[src/rtl/melody_pkg.sv]
`default_nettype none
// ============================================================================
// Module      : melody_pkg
// Description : Shared definitions for the melody sequencer family. Contains
//               pitch codes, the note frequency table, the half-period helper,
//               the note word layout and the sequencer FSM state encoding.
// Revision    : 1.0 - initial release
// ============================================================================
package melody_pkg;

  // Note word layout: {pitch[PITCH_W-1:0], dur[DUR_W-1:0]}. The duration
  // field sits in the LSBs, and the pitch field sits immediately above it.
  localparam int PITCH_W = 4;

  // Pitch codes. Codes 14 and 15 are also treated as rests.
  localparam logic [3:0] P_REST = 4'd0;
  localparam logic [3:0] P_C4   = 4'd1;
  localparam logic [3:0] P_CS4  = 4'd2;
  localparam logic [3:0] P_D4   = 4'd3;
  localparam logic [3:0] P_DS4  = 4'd4;
  localparam logic [3:0] P_E4   = 4'd5;
  localparam logic [3:0] P_F4   = 4'd6;
  localparam logic [3:0] P_FS4  = 4'd7;
  localparam logic [3:0] P_G4   = 4'd8;
  localparam logic [3:0] P_GS4  = 4'd9;
  localparam logic [3:0] P_A4   = 4'd10;
  localparam logic [3:0] P_AS4  = 4'd11;
  localparam logic [3:0] P_B4   = 4'd12;
  localparam logic [3:0] P_C5   = 4'd13;

  // Frequency table in Hz; 0 marks a rest code.
  function automatic int note_freq_hz(input logic [3:0] code);
    case (code)
      P_REST:  return 0;
      P_C4:    return 262;
      P_CS4:   return 277;
      P_D4:    return 294;
      P_DS4:   return 311;
      P_E4:    return 330;
      P_F4:    return 349;
      P_FS4:   return 370;
      P_G4:    return 392;
      P_GS4:   return 415;
      P_A4:    return 440;
      P_AS4:   return 466;
      P_B4:    return 494;
      P_C5:    return 523;
      default: return 0;
    endcase
  endfunction

  // Tone half-period in clock cycles (truncated); 0 for rests.
  function automatic int half_period(input int clk_hz, input logic [3:0] code);
    int f;
    f = note_freq_hz(code);
    if (f == 0) return 0;
    return clk_hz / (2 * f);
  endfunction

  function automatic logic is_rest(input logic [3:0] code);
    return (note_freq_hz(code) == 0);
  endfunction

  typedef enum logic [1:0] {
    S_IDLE  = 2'd0,
    S_FETCH = 2'd1,
    S_PLAY  = 2'd2
  } state_t;

endpackage
`default_nettype wire

[src/rtl/tone_gen.sv]
`default_nettype none
// ============================================================================
// Module      : tone_gen
// Description : Square-wave tone generator. Counts 0..half_period-1 while
//               enabled and toggles the output at each wrap. clr has priority
//               and returns both the counter and the output to 0.
// Ports       : clk, rst_n (async, active-low), en, clr,
//               half_period[HP_W-1:0] (must be >= 2 when enabled),
//               wave (registered square wave)
// Revision    : 1.0 - initial release
// ============================================================================
module tone_gen #(
  parameter int HP_W = 16
) (
  input  logic            clk,
  input  logic            rst_n,
  input  logic            en,
  input  logic            clr,
  input  logic [HP_W-1:0] half_period,
  output logic            wave
);

  logic [HP_W-1:0] cnt;

  always_ff @(posedge clk or negedge rst_n) begin
    if (!rst_n) begin
      cnt  <= '0;
      wave <= 1'b0;
    end else if (clr) begin
      cnt  <= '0;
      wave <= 1'b0;
    end else if (en) begin
      if (cnt == half_period - HP_W'(1)) begin
        cnt  <= '0;
        wave <= ~wave;
      end else begin
        cnt <= cnt + HP_W'(1);
      end
    end
  end

endmodule
`default_nettype wire

[src/rtl/melody_sequencer.sv]
`default_nettype none
// ============================================================================
// Module      : melody_sequencer
// Description : Programmable melody player. A sequence RAM holds note words
//               {pitch, dur}; an FSM fetches each word and drives a tone
//               generator for (dur+1)*TICK_CYCLES cycles, with optional
//               silent articulation gap, one-shot or loop playback and stop.
// Ports       : clk, rst_n (async, active-low)
//               wr_en/wr_addr/wr_data : sequence RAM write port
//               seq_len  : number of valid words, sampled on start
//               loop_en  : wrap to word 0 at end of sequence
//               start/stop : single-cycle control requests
//               speaker  : registered square wave
//               busy     : high while not idle
//               note_idx : index of the word currently playing
//               done     : one-cycle pulse at end of a one-shot sequence
// Revision    : 1.0 - initial release
// ============================================================================
module melody_sequencer
  import melody_pkg::*;
#(
  parameter int CLK_HZ      = 12000000,
  parameter int TICK_CYCLES = 12000,
  parameter int SEQ_AW      = 5,
  parameter int DUR_W       = 3,
  parameter int GAP_CYCLES  = 0
) (
  input  logic                     clk,
  input  logic                     rst_n,
  input  logic                     wr_en,
  input  logic [SEQ_AW-1:0]        wr_addr,
  input  logic [PITCH_W+DUR_W-1:0] wr_data,
  input  logic [SEQ_AW:0]          seq_len,
  input  logic                     loop_en,
  input  logic                     start,
  input  logic                     stop,
  output logic                     speaker,
  output logic                     busy,
  output logic [SEQ_AW-1:0]        note_idx,
  output logic                     done
);

  localparam int WORD_W = PITCH_W + DUR_W;
  localparam int DEPTH  = 2 ** SEQ_AW;
  localparam int DUR_PW = $clog2((2 ** DUR_W) * TICK_CYCLES);
  // Lowest note has the longest half-period.
  localparam int HP_W   = $clog2(CLK_HZ / (2 * note_freq_hz(P_C4)) + 1);

  // --------------------------------------------------------------------------
  // Elaboration-time half-period table and parameter checks
  // --------------------------------------------------------------------------
  logic [HP_W-1:0] hp_tab [16];

  for (genvar c = 0; c < 16; c++) begin : g_hp
    localparam int HP = half_period(CLK_HZ, 4'(c));
    if (HP != 0 && HP < 2) begin : g_hp_too_small
      $error("melody_sequencer: half-period below 2 for pitch code %0d", c);
    end
    assign hp_tab[c] = HP_W'(HP);
  end

  if (GAP_CYCLES >= TICK_CYCLES) begin : g_gap_check
    $error("melody_sequencer: GAP_CYCLES must be smaller than TICK_CYCLES");
  end

  // --------------------------------------------------------------------------
  // Sequence RAM. The read register only loads during FETCH, so it doubles as
  // the latched word for the whole PLAY phase. Read-first on collision.
  // --------------------------------------------------------------------------
  logic [WORD_W-1:0] mem [DEPTH];
  logic [WORD_W-1:0] cur_word;
  state_t            state, state_n;

  always_ff @(posedge clk) begin
    if (wr_en) mem[wr_addr] <= wr_data;
    if (state == S_FETCH) cur_word <= mem[note_idx];
  end

  logic [PITCH_W-1:0] cur_pitch;
  logic [DUR_W-1:0]   cur_dur;
  assign cur_pitch = cur_word[DUR_W +: PITCH_W];
  assign cur_dur   = cur_word[DUR_W-1:0];

  // --------------------------------------------------------------------------
  // Duration bookkeeping
  // --------------------------------------------------------------------------
  logic [DUR_PW-1:0] dur_cnt, dur_n, dur_units, note_last;
  logic              gap_hit;

  assign dur_units = DUR_PW'({1'b0, cur_dur} + (DUR_W+1)'(1));
  assign note_last = dur_units * DUR_PW'(TICK_CYCLES) - DUR_PW'(1);
  // Asserted one cycle ahead of the gap so the registered output is already
  // silent on the first gap cycle. note_last >= TICK_CYCLES-1 >= GAP_CYCLES.
  assign gap_hit   = (dur_cnt >= note_last - DUR_PW'(GAP_CYCLES));

  // --------------------------------------------------------------------------
  // FSM
  // --------------------------------------------------------------------------
  logic [SEQ_AW-1:0] idx_n;
  logic [SEQ_AW:0]   len, len_n;
  logic              done_n;

  always_ff @(posedge clk or negedge rst_n) begin
    if (!rst_n) begin
      state    <= S_IDLE;
      note_idx <= '0;
      len      <= '0;
      dur_cnt  <= '0;
      done     <= 1'b0;
    end else begin
      state    <= state_n;
      note_idx <= idx_n;
      len      <= len_n;
      dur_cnt  <= dur_n;
      done     <= done_n;
    end
  end

  always_comb begin
    state_n = state;
    idx_n   = note_idx;
    len_n   = len;
    dur_n   = dur_cnt;
    done_n  = 1'b0;

    case (state)
      S_IDLE: begin
        idx_n = '0;
        dur_n = '0;
        if (start && !stop && seq_len != '0) begin
          len_n   = seq_len;
          state_n = S_FETCH;
        end
      end
      S_FETCH: begin
        dur_n   = '0;
        state_n = S_PLAY;
      end
      S_PLAY: begin
        if (dur_cnt == note_last) begin
          dur_n = '0;
          if (({1'b0, note_idx} + (SEQ_AW+1)'(1)) < len) begin
            idx_n   = note_idx + SEQ_AW'(1);
            state_n = S_FETCH;
          end else if (loop_en) begin
            idx_n   = '0;
            state_n = S_FETCH;
          end else begin
            idx_n   = '0;
            state_n = S_IDLE;
            done_n  = 1'b1;
          end
        end else begin
          dur_n = dur_cnt + DUR_PW'(1);
        end
      end
      default: begin
        state_n = S_IDLE;
      end
    endcase

    // Abort wins over start and over end-of-note.
    if (stop && state != S_IDLE) begin
      state_n = S_IDLE;
      idx_n   = '0;
      dur_n   = '0;
      done_n  = 1'b0;
    end
  end

  assign busy = (state != S_IDLE);

  // --------------------------------------------------------------------------
  // Tone output. Cleared on entry to PLAY, on every exit from PLAY, for rest
  // codes and through the articulation gap.
  // --------------------------------------------------------------------------
  logic tone_clr;
  assign tone_clr = (state != S_PLAY) || (state_n != S_PLAY) ||
                    is_rest(cur_pitch) || gap_hit;

  tone_gen #(
    .HP_W (HP_W)
  ) u_tone (
    .clk         (clk),
    .rst_n       (rst_n),
    .en          (state == S_PLAY),
    .clr         (tone_clr),
    .half_period (hp_tab[cur_pitch]),
    .wave        (speaker)
  );

endmodule
`default_nettype wire

[config.mk]
export PLATFORM = ihp-sg13g2
export DESIGN_NAME = melody_sequencer
export DESIGN_NICKNAME = d
export VERILOG_FILES = /design/src/rtl/melody_pkg.sv /design/src/rtl/tone_gen.sv /design/src/rtl/melody_sequencer.sv
export SDC_FILE = /design/constraint.sdc
export NUM_CORES = 1
export LEC_CHECK = 0
export ABC_AREA = 1
export CORE_MARGIN = 20
export CORE_UTILIZATION = 55
export DETAILED_ROUTE_END_ITERATION = 10
export DONT_BUFFER_PORTS = 1
export HOLD_SLACK_MARGIN = 0.03
export PLACE_DENSITY = 0.69
export SLEW_MARGIN = 20
export SYNTH_ARGS = -nofsm -noshare
export SYNTH_HDL_FRONTEND = slang
export SYNTH_HIERARCHICAL = 1
export SYNTH_SLANG_ARGS = --single-unit
[constraint.sdc]
create_clock -name clk -period 3.15 [get_ports clk]
set_input_delay 0.315 -clock clk [delete_from_list [all_inputs] [get_ports clk]]
set_output_delay 0.315 -clock clk [all_outputs]
set_load 0.01 [all_outputs]
==> Implementation_results.wiki <==
{| class="wikitable"
! Metric !! Value
|-
| Pwr per Cell Area || ~340 nW/um^2
|-
| Maximum net fanout on the critical path || 6
|-
| Maximum clock frequency || about 360 MHz
|-
| Core Footprint || 45930 um^2
|-
| WL Metal2 || 25850 um
|-
| Clock tree from TritonCTS || built
|-
| Area growth from synthesis to layout || 14.94%
|-
| Delay of the slowest cell on the worst path || between 0.2 and 0.3 ns
|-
| CP delay by family, top || simple AND/OR/NAND/NOR gates
|-
| Post-synth top flop || dfrbpq_1
|-
| Placed wire-length estimate after detailed placement || between 30000 and 40000 um
|-
| Post-synthesis average cell area || roughly 15 um^2
|-
| Post-route ant nets || 0
|-
| Number of global-route vias before repair || around 12000
|-
| Count of non-filler cells in the finished layout || roughly 2100
|-
| Standard cell area after detailed placement || around 28000 um^2
|-
| Number of buffers added to fix hold violations after cts || 0
|-
| Startpoint Class || flip-flop
|-
| Net switching fraction of the power || approximately a fifth
|-
| Overall power of the completed layout || between 10000 and 15000 uW
|-
| Number of endpoints with negative hold slack in the final report || 0
|-
| Area share of the largest cell type after synthesis || 52.50%
|-
| Number of buffers inserted during clock tree synthesis || 44
|-
| Min-delay worst type || in2reg
|-
| Crit share post-route || approximately 90%
|-
| Internal power component || a little over 8000 uW
|-
| Post-CTS setup repair buffer count || 0
|-
| Clock network fraction of total power || 30.3%
|-
| Critical Path Sink Type || flip-flop
|-
| Cell taking the most area after synthesis || dfrbpq_1
|-
| Kind of critical path || reg2reg
|-
| Maximum level of the CTS H-tree || 3
|-
| Yosys reg bits || about 280
|-
| Net Sw Power || 2103 uW
|-
| RSZ-0062 raised after global routing || no
|-
| Worst path depth || 22
|-
| Slew at the pin closest to its max-slew limit || 0.4859 ns
|-
| Cell area after technology mapping || about 26000 um^2
|-
| Relative slew slack || 80.62%
|-
| Critical path required time || 3.34 ns
|-
| Final RePlAce weighted congestion || 0.4765
|-
| Status || completed
|-
| Cell-by-cell trace of the critical path || inv_1 -> nor2_1 -> nor2_1 -> inv_1 -> nand2_1 -> nand2b_1 -> nand3_1 -> inv_1 -> nand4_1 -> nor3_2 -> nand4_1 -> nor3_2 -> nand2_1 -> a21oi_1 -> nand2_1 -> nand2_1 -> nand3_1 -> buf_1 -> nand2_2 -> nand2_2 -> inv_4 -> nor2_2
|-
| Iteration-0 DRC count of the detailed router || approximately 640
|-
| Grt total ovfl || 0
|-
| Total of endpoints with negative setup slack in the final report || 0
|-
| Total global-route track usage || under 10%
|-
| Horiz. Die Dim || about 260 um
|-
| Row count || between 50 and 60
|-
| Port-buffer cells || 0
|-
| Main area contributors after synthesis || dfrbpq_1, nand2_1, o21ai_1, nand3_1, nand2b_1
|-
| Number of well-tap cells placed || 0
|-
| Number of vias after detailed routing || 12100
|-
| Die H || 257.2 um
|-
| Max-fanout violation count || 0
|-
| Maximum number of pins on one net before global-route repair || 48
|-
| Worst vdd rail ir drop || 16910 uV
|-
| Initial antenna violation count || 0
|-
| Syn Inst Count || 1751
|-
| Number of synthesis warnings || 4
|-
| Arrival time at the worst endpoint || between 2 and 3 ns
|-
| Fraction of final layout cells sized beyond drive strength 1 || between 4 and 5%
|-
| Max cap viols || 0
|-
| DRC violations left || 0
|-
| Clock Sink Count || roughly 280
|-
| Effective utilization at floorplan || 56.49%
|-
| Worst Hold Path Cells || 1
|-
| Total non-filler cell area in the finished layout || roughly 30000 um^2
|-
| Total number of nets in the final design || a little over 2000
|-
| Number of cells on the worst reg-to-reg path || 22
|-
| Buffer depth of the longest clock path || 3
|-
| Clk pin slew, worst setup/hold paths || about 0.030 ns
|-
| Metal4 Routed Length || around 1200 um
|-
| Number of distinct library cells after synthesis || 32
|-
| Wire length of the first global-routing pass || approximately 78000 um
|-
| Leakage power || ~1.2 uW
|-
| Die Outline Area || 66150 um^2
|-
| Sequential cell area fraction in the yosys report || between 50% and 60%
|-
| Library cell used as clock root buffer || buf_8
|-
| Worst Skew || approximately 0.0083 ns
|-
| Worst-skew pair later-pin latency || 0.31 ns
|-
| Number of max-slew violations in the final report || 0
|-
| Metal3 wire len || 23050 um
|-
| Post-detailed-route via-to-cell ratio || a little under 6
|-
| Worst hold slack || 0.09381 ns
|-
| Number of detailed-route iterations in the first pass || 4
|-
| Io pins || 32
|-
| Cell with the biggest individual delay on the critical path || nand4_1
|-
| Final Routed Wirelength || 50100 um
|-
| Post-route setup TNS || 0 ns
|-
| Final antenna diode count || 0
|-
| Minimum period implied by the final worst setup slack || around 2.8 ns
|-
| Critical path buffers and inverters || 5
|-
| Post-cts resize count || 0
|-
| Cell mode on critical path || nand2_1
|-
| Relative contribution of combinational cells to total power || between 10% and 20%
|-
| Number of instances in the placed design || about 2000
|-
| Average wire per standard cell || about 24 um
|-
| Flop pwr share || between 50% and 60%
|}
## area by class of cell
type,count,area (um^2)
clock buffers,49,2027
clock inverters,1,7.258
fillers,2372,16110
inverters,105,591.5
multi-input cells,1256,10890
flip-flops and latches,278,13620
tie cells,231,1677
repair buffers,138,1007
## cell usage after synthesis, types with 5 or more instances
master,n
a21oi_1,59
a22oi_1,28
buf_1,106
dfrbpq_1,278
inv_1,98
inv_2,5
nand2_1,426
nand2_2,10
nand2b_1,114
nand3_1,189
nand4_1,17
nor2_1,55
nor2_2,11
nor2b_1,5
nor3_1,26
o21ai_1,266
xnor2_1,28
xor2_1,5
## kinds of logic (layout without fill, tap and decap cells)
kind of cell,after synthesis,count (layout),share of synthesized area [%]
AO/OA/AOI/OAI,355,355,12.65
multiplexers,1,1,0.06994
XOR/XNOR,33,33,1.846
flip-flops,278,278,52.50
buffers and inverters,216,293,5.497
other,1,231,0.02798
AND/OR/NAND/NOR,867,867,27.42
## metrics by stage
step	util (%)	worst slack, ns
after floorplan	-	0.9447
final	64.93	0.3862
after global placement	60.50	0.5356
after CTS	64.93	0.4230
after detailed placement	60.50	0.4181
after global routing	64.93	0.1034
## power groups by stage
stage	Sequential, uW	Clock [uW]	Combinational [uW]
floorplan	5710	0	1120
global placement	5780	0	1340
detailed placement	5790	0	1380
CTS	5750	3130	1390
global route	5790	3260	1590
finish	5750	3110	1390
## routing by layer
layer | part of all wire [%] | GRT usage [%]
Metal4 | 2.3 | 0.02637
Metal5 | 0.076 | 0
Metal2 | 52 | 24.06
Metal3 | 46 | 16.46
## worst register-to-register path, stage by stage (launching register included)
cell      delay, ns
dfrbpq_1       0.21
inv_1          0.11
nor2_1         0.15
nor2_1         0.06
inv_1          0.06
nand2_1        0.10
nand2b_1       0.09
nand3_1        0.13
inv_1          0.05
nand4_1        0.19
nor3_2         0.14
nand4_1        0.25
nor3_2         0.19
nand2_1        0.11
a21oi_1        0.08
nand2_1        0.06
nand2_1        0.04
nand3_1        0.21
buf_1          0.18
nand2_2        0.06
nand2_2        0.07
inv_4          0.06
nor2_2         0.04
## cell usage in the layout, fill, tap and decap left out, types with 26 or more instances in the layout
cell,count
buf_1,135
dfrbpq_1,278
a22oi_1,28
nand3_1,189
buf_16,40
tiehi,231
nor3_1,26
o21ai_1,266
nand2_1,426
nand2b_1,114
nor2_1,55
xnor2_1,28
inv_1,98
a21oi_1,59
## flip-flops by register name (all words and copies together), names as in the netlist
register and count:
len 6, done 1, u_tone/wave 1, cur_word 7, u_tone/cnt 15, dur_cnt 17, mem 224, note_idx 5
state 2
## final timing paths
check	startpoint	end	slack [ns]
setup reg to reg	cur_word[4]	u_tone/cnt[3]	0.39
min in group asynchronous	rst_n	dur_cnt[10]	0.11
hold reg to reg	mem[0][1]	mem[0][1]	0.28
max in group asynchronous	rst_n	u_tone/cnt[3]	2.99
setup / recovery	cur_word[4]	u_tone/cnt[3]	0.39
hold / removal	stop	state[0]	0.09
No activity file was read; power rests on OpenSTA's default activity.
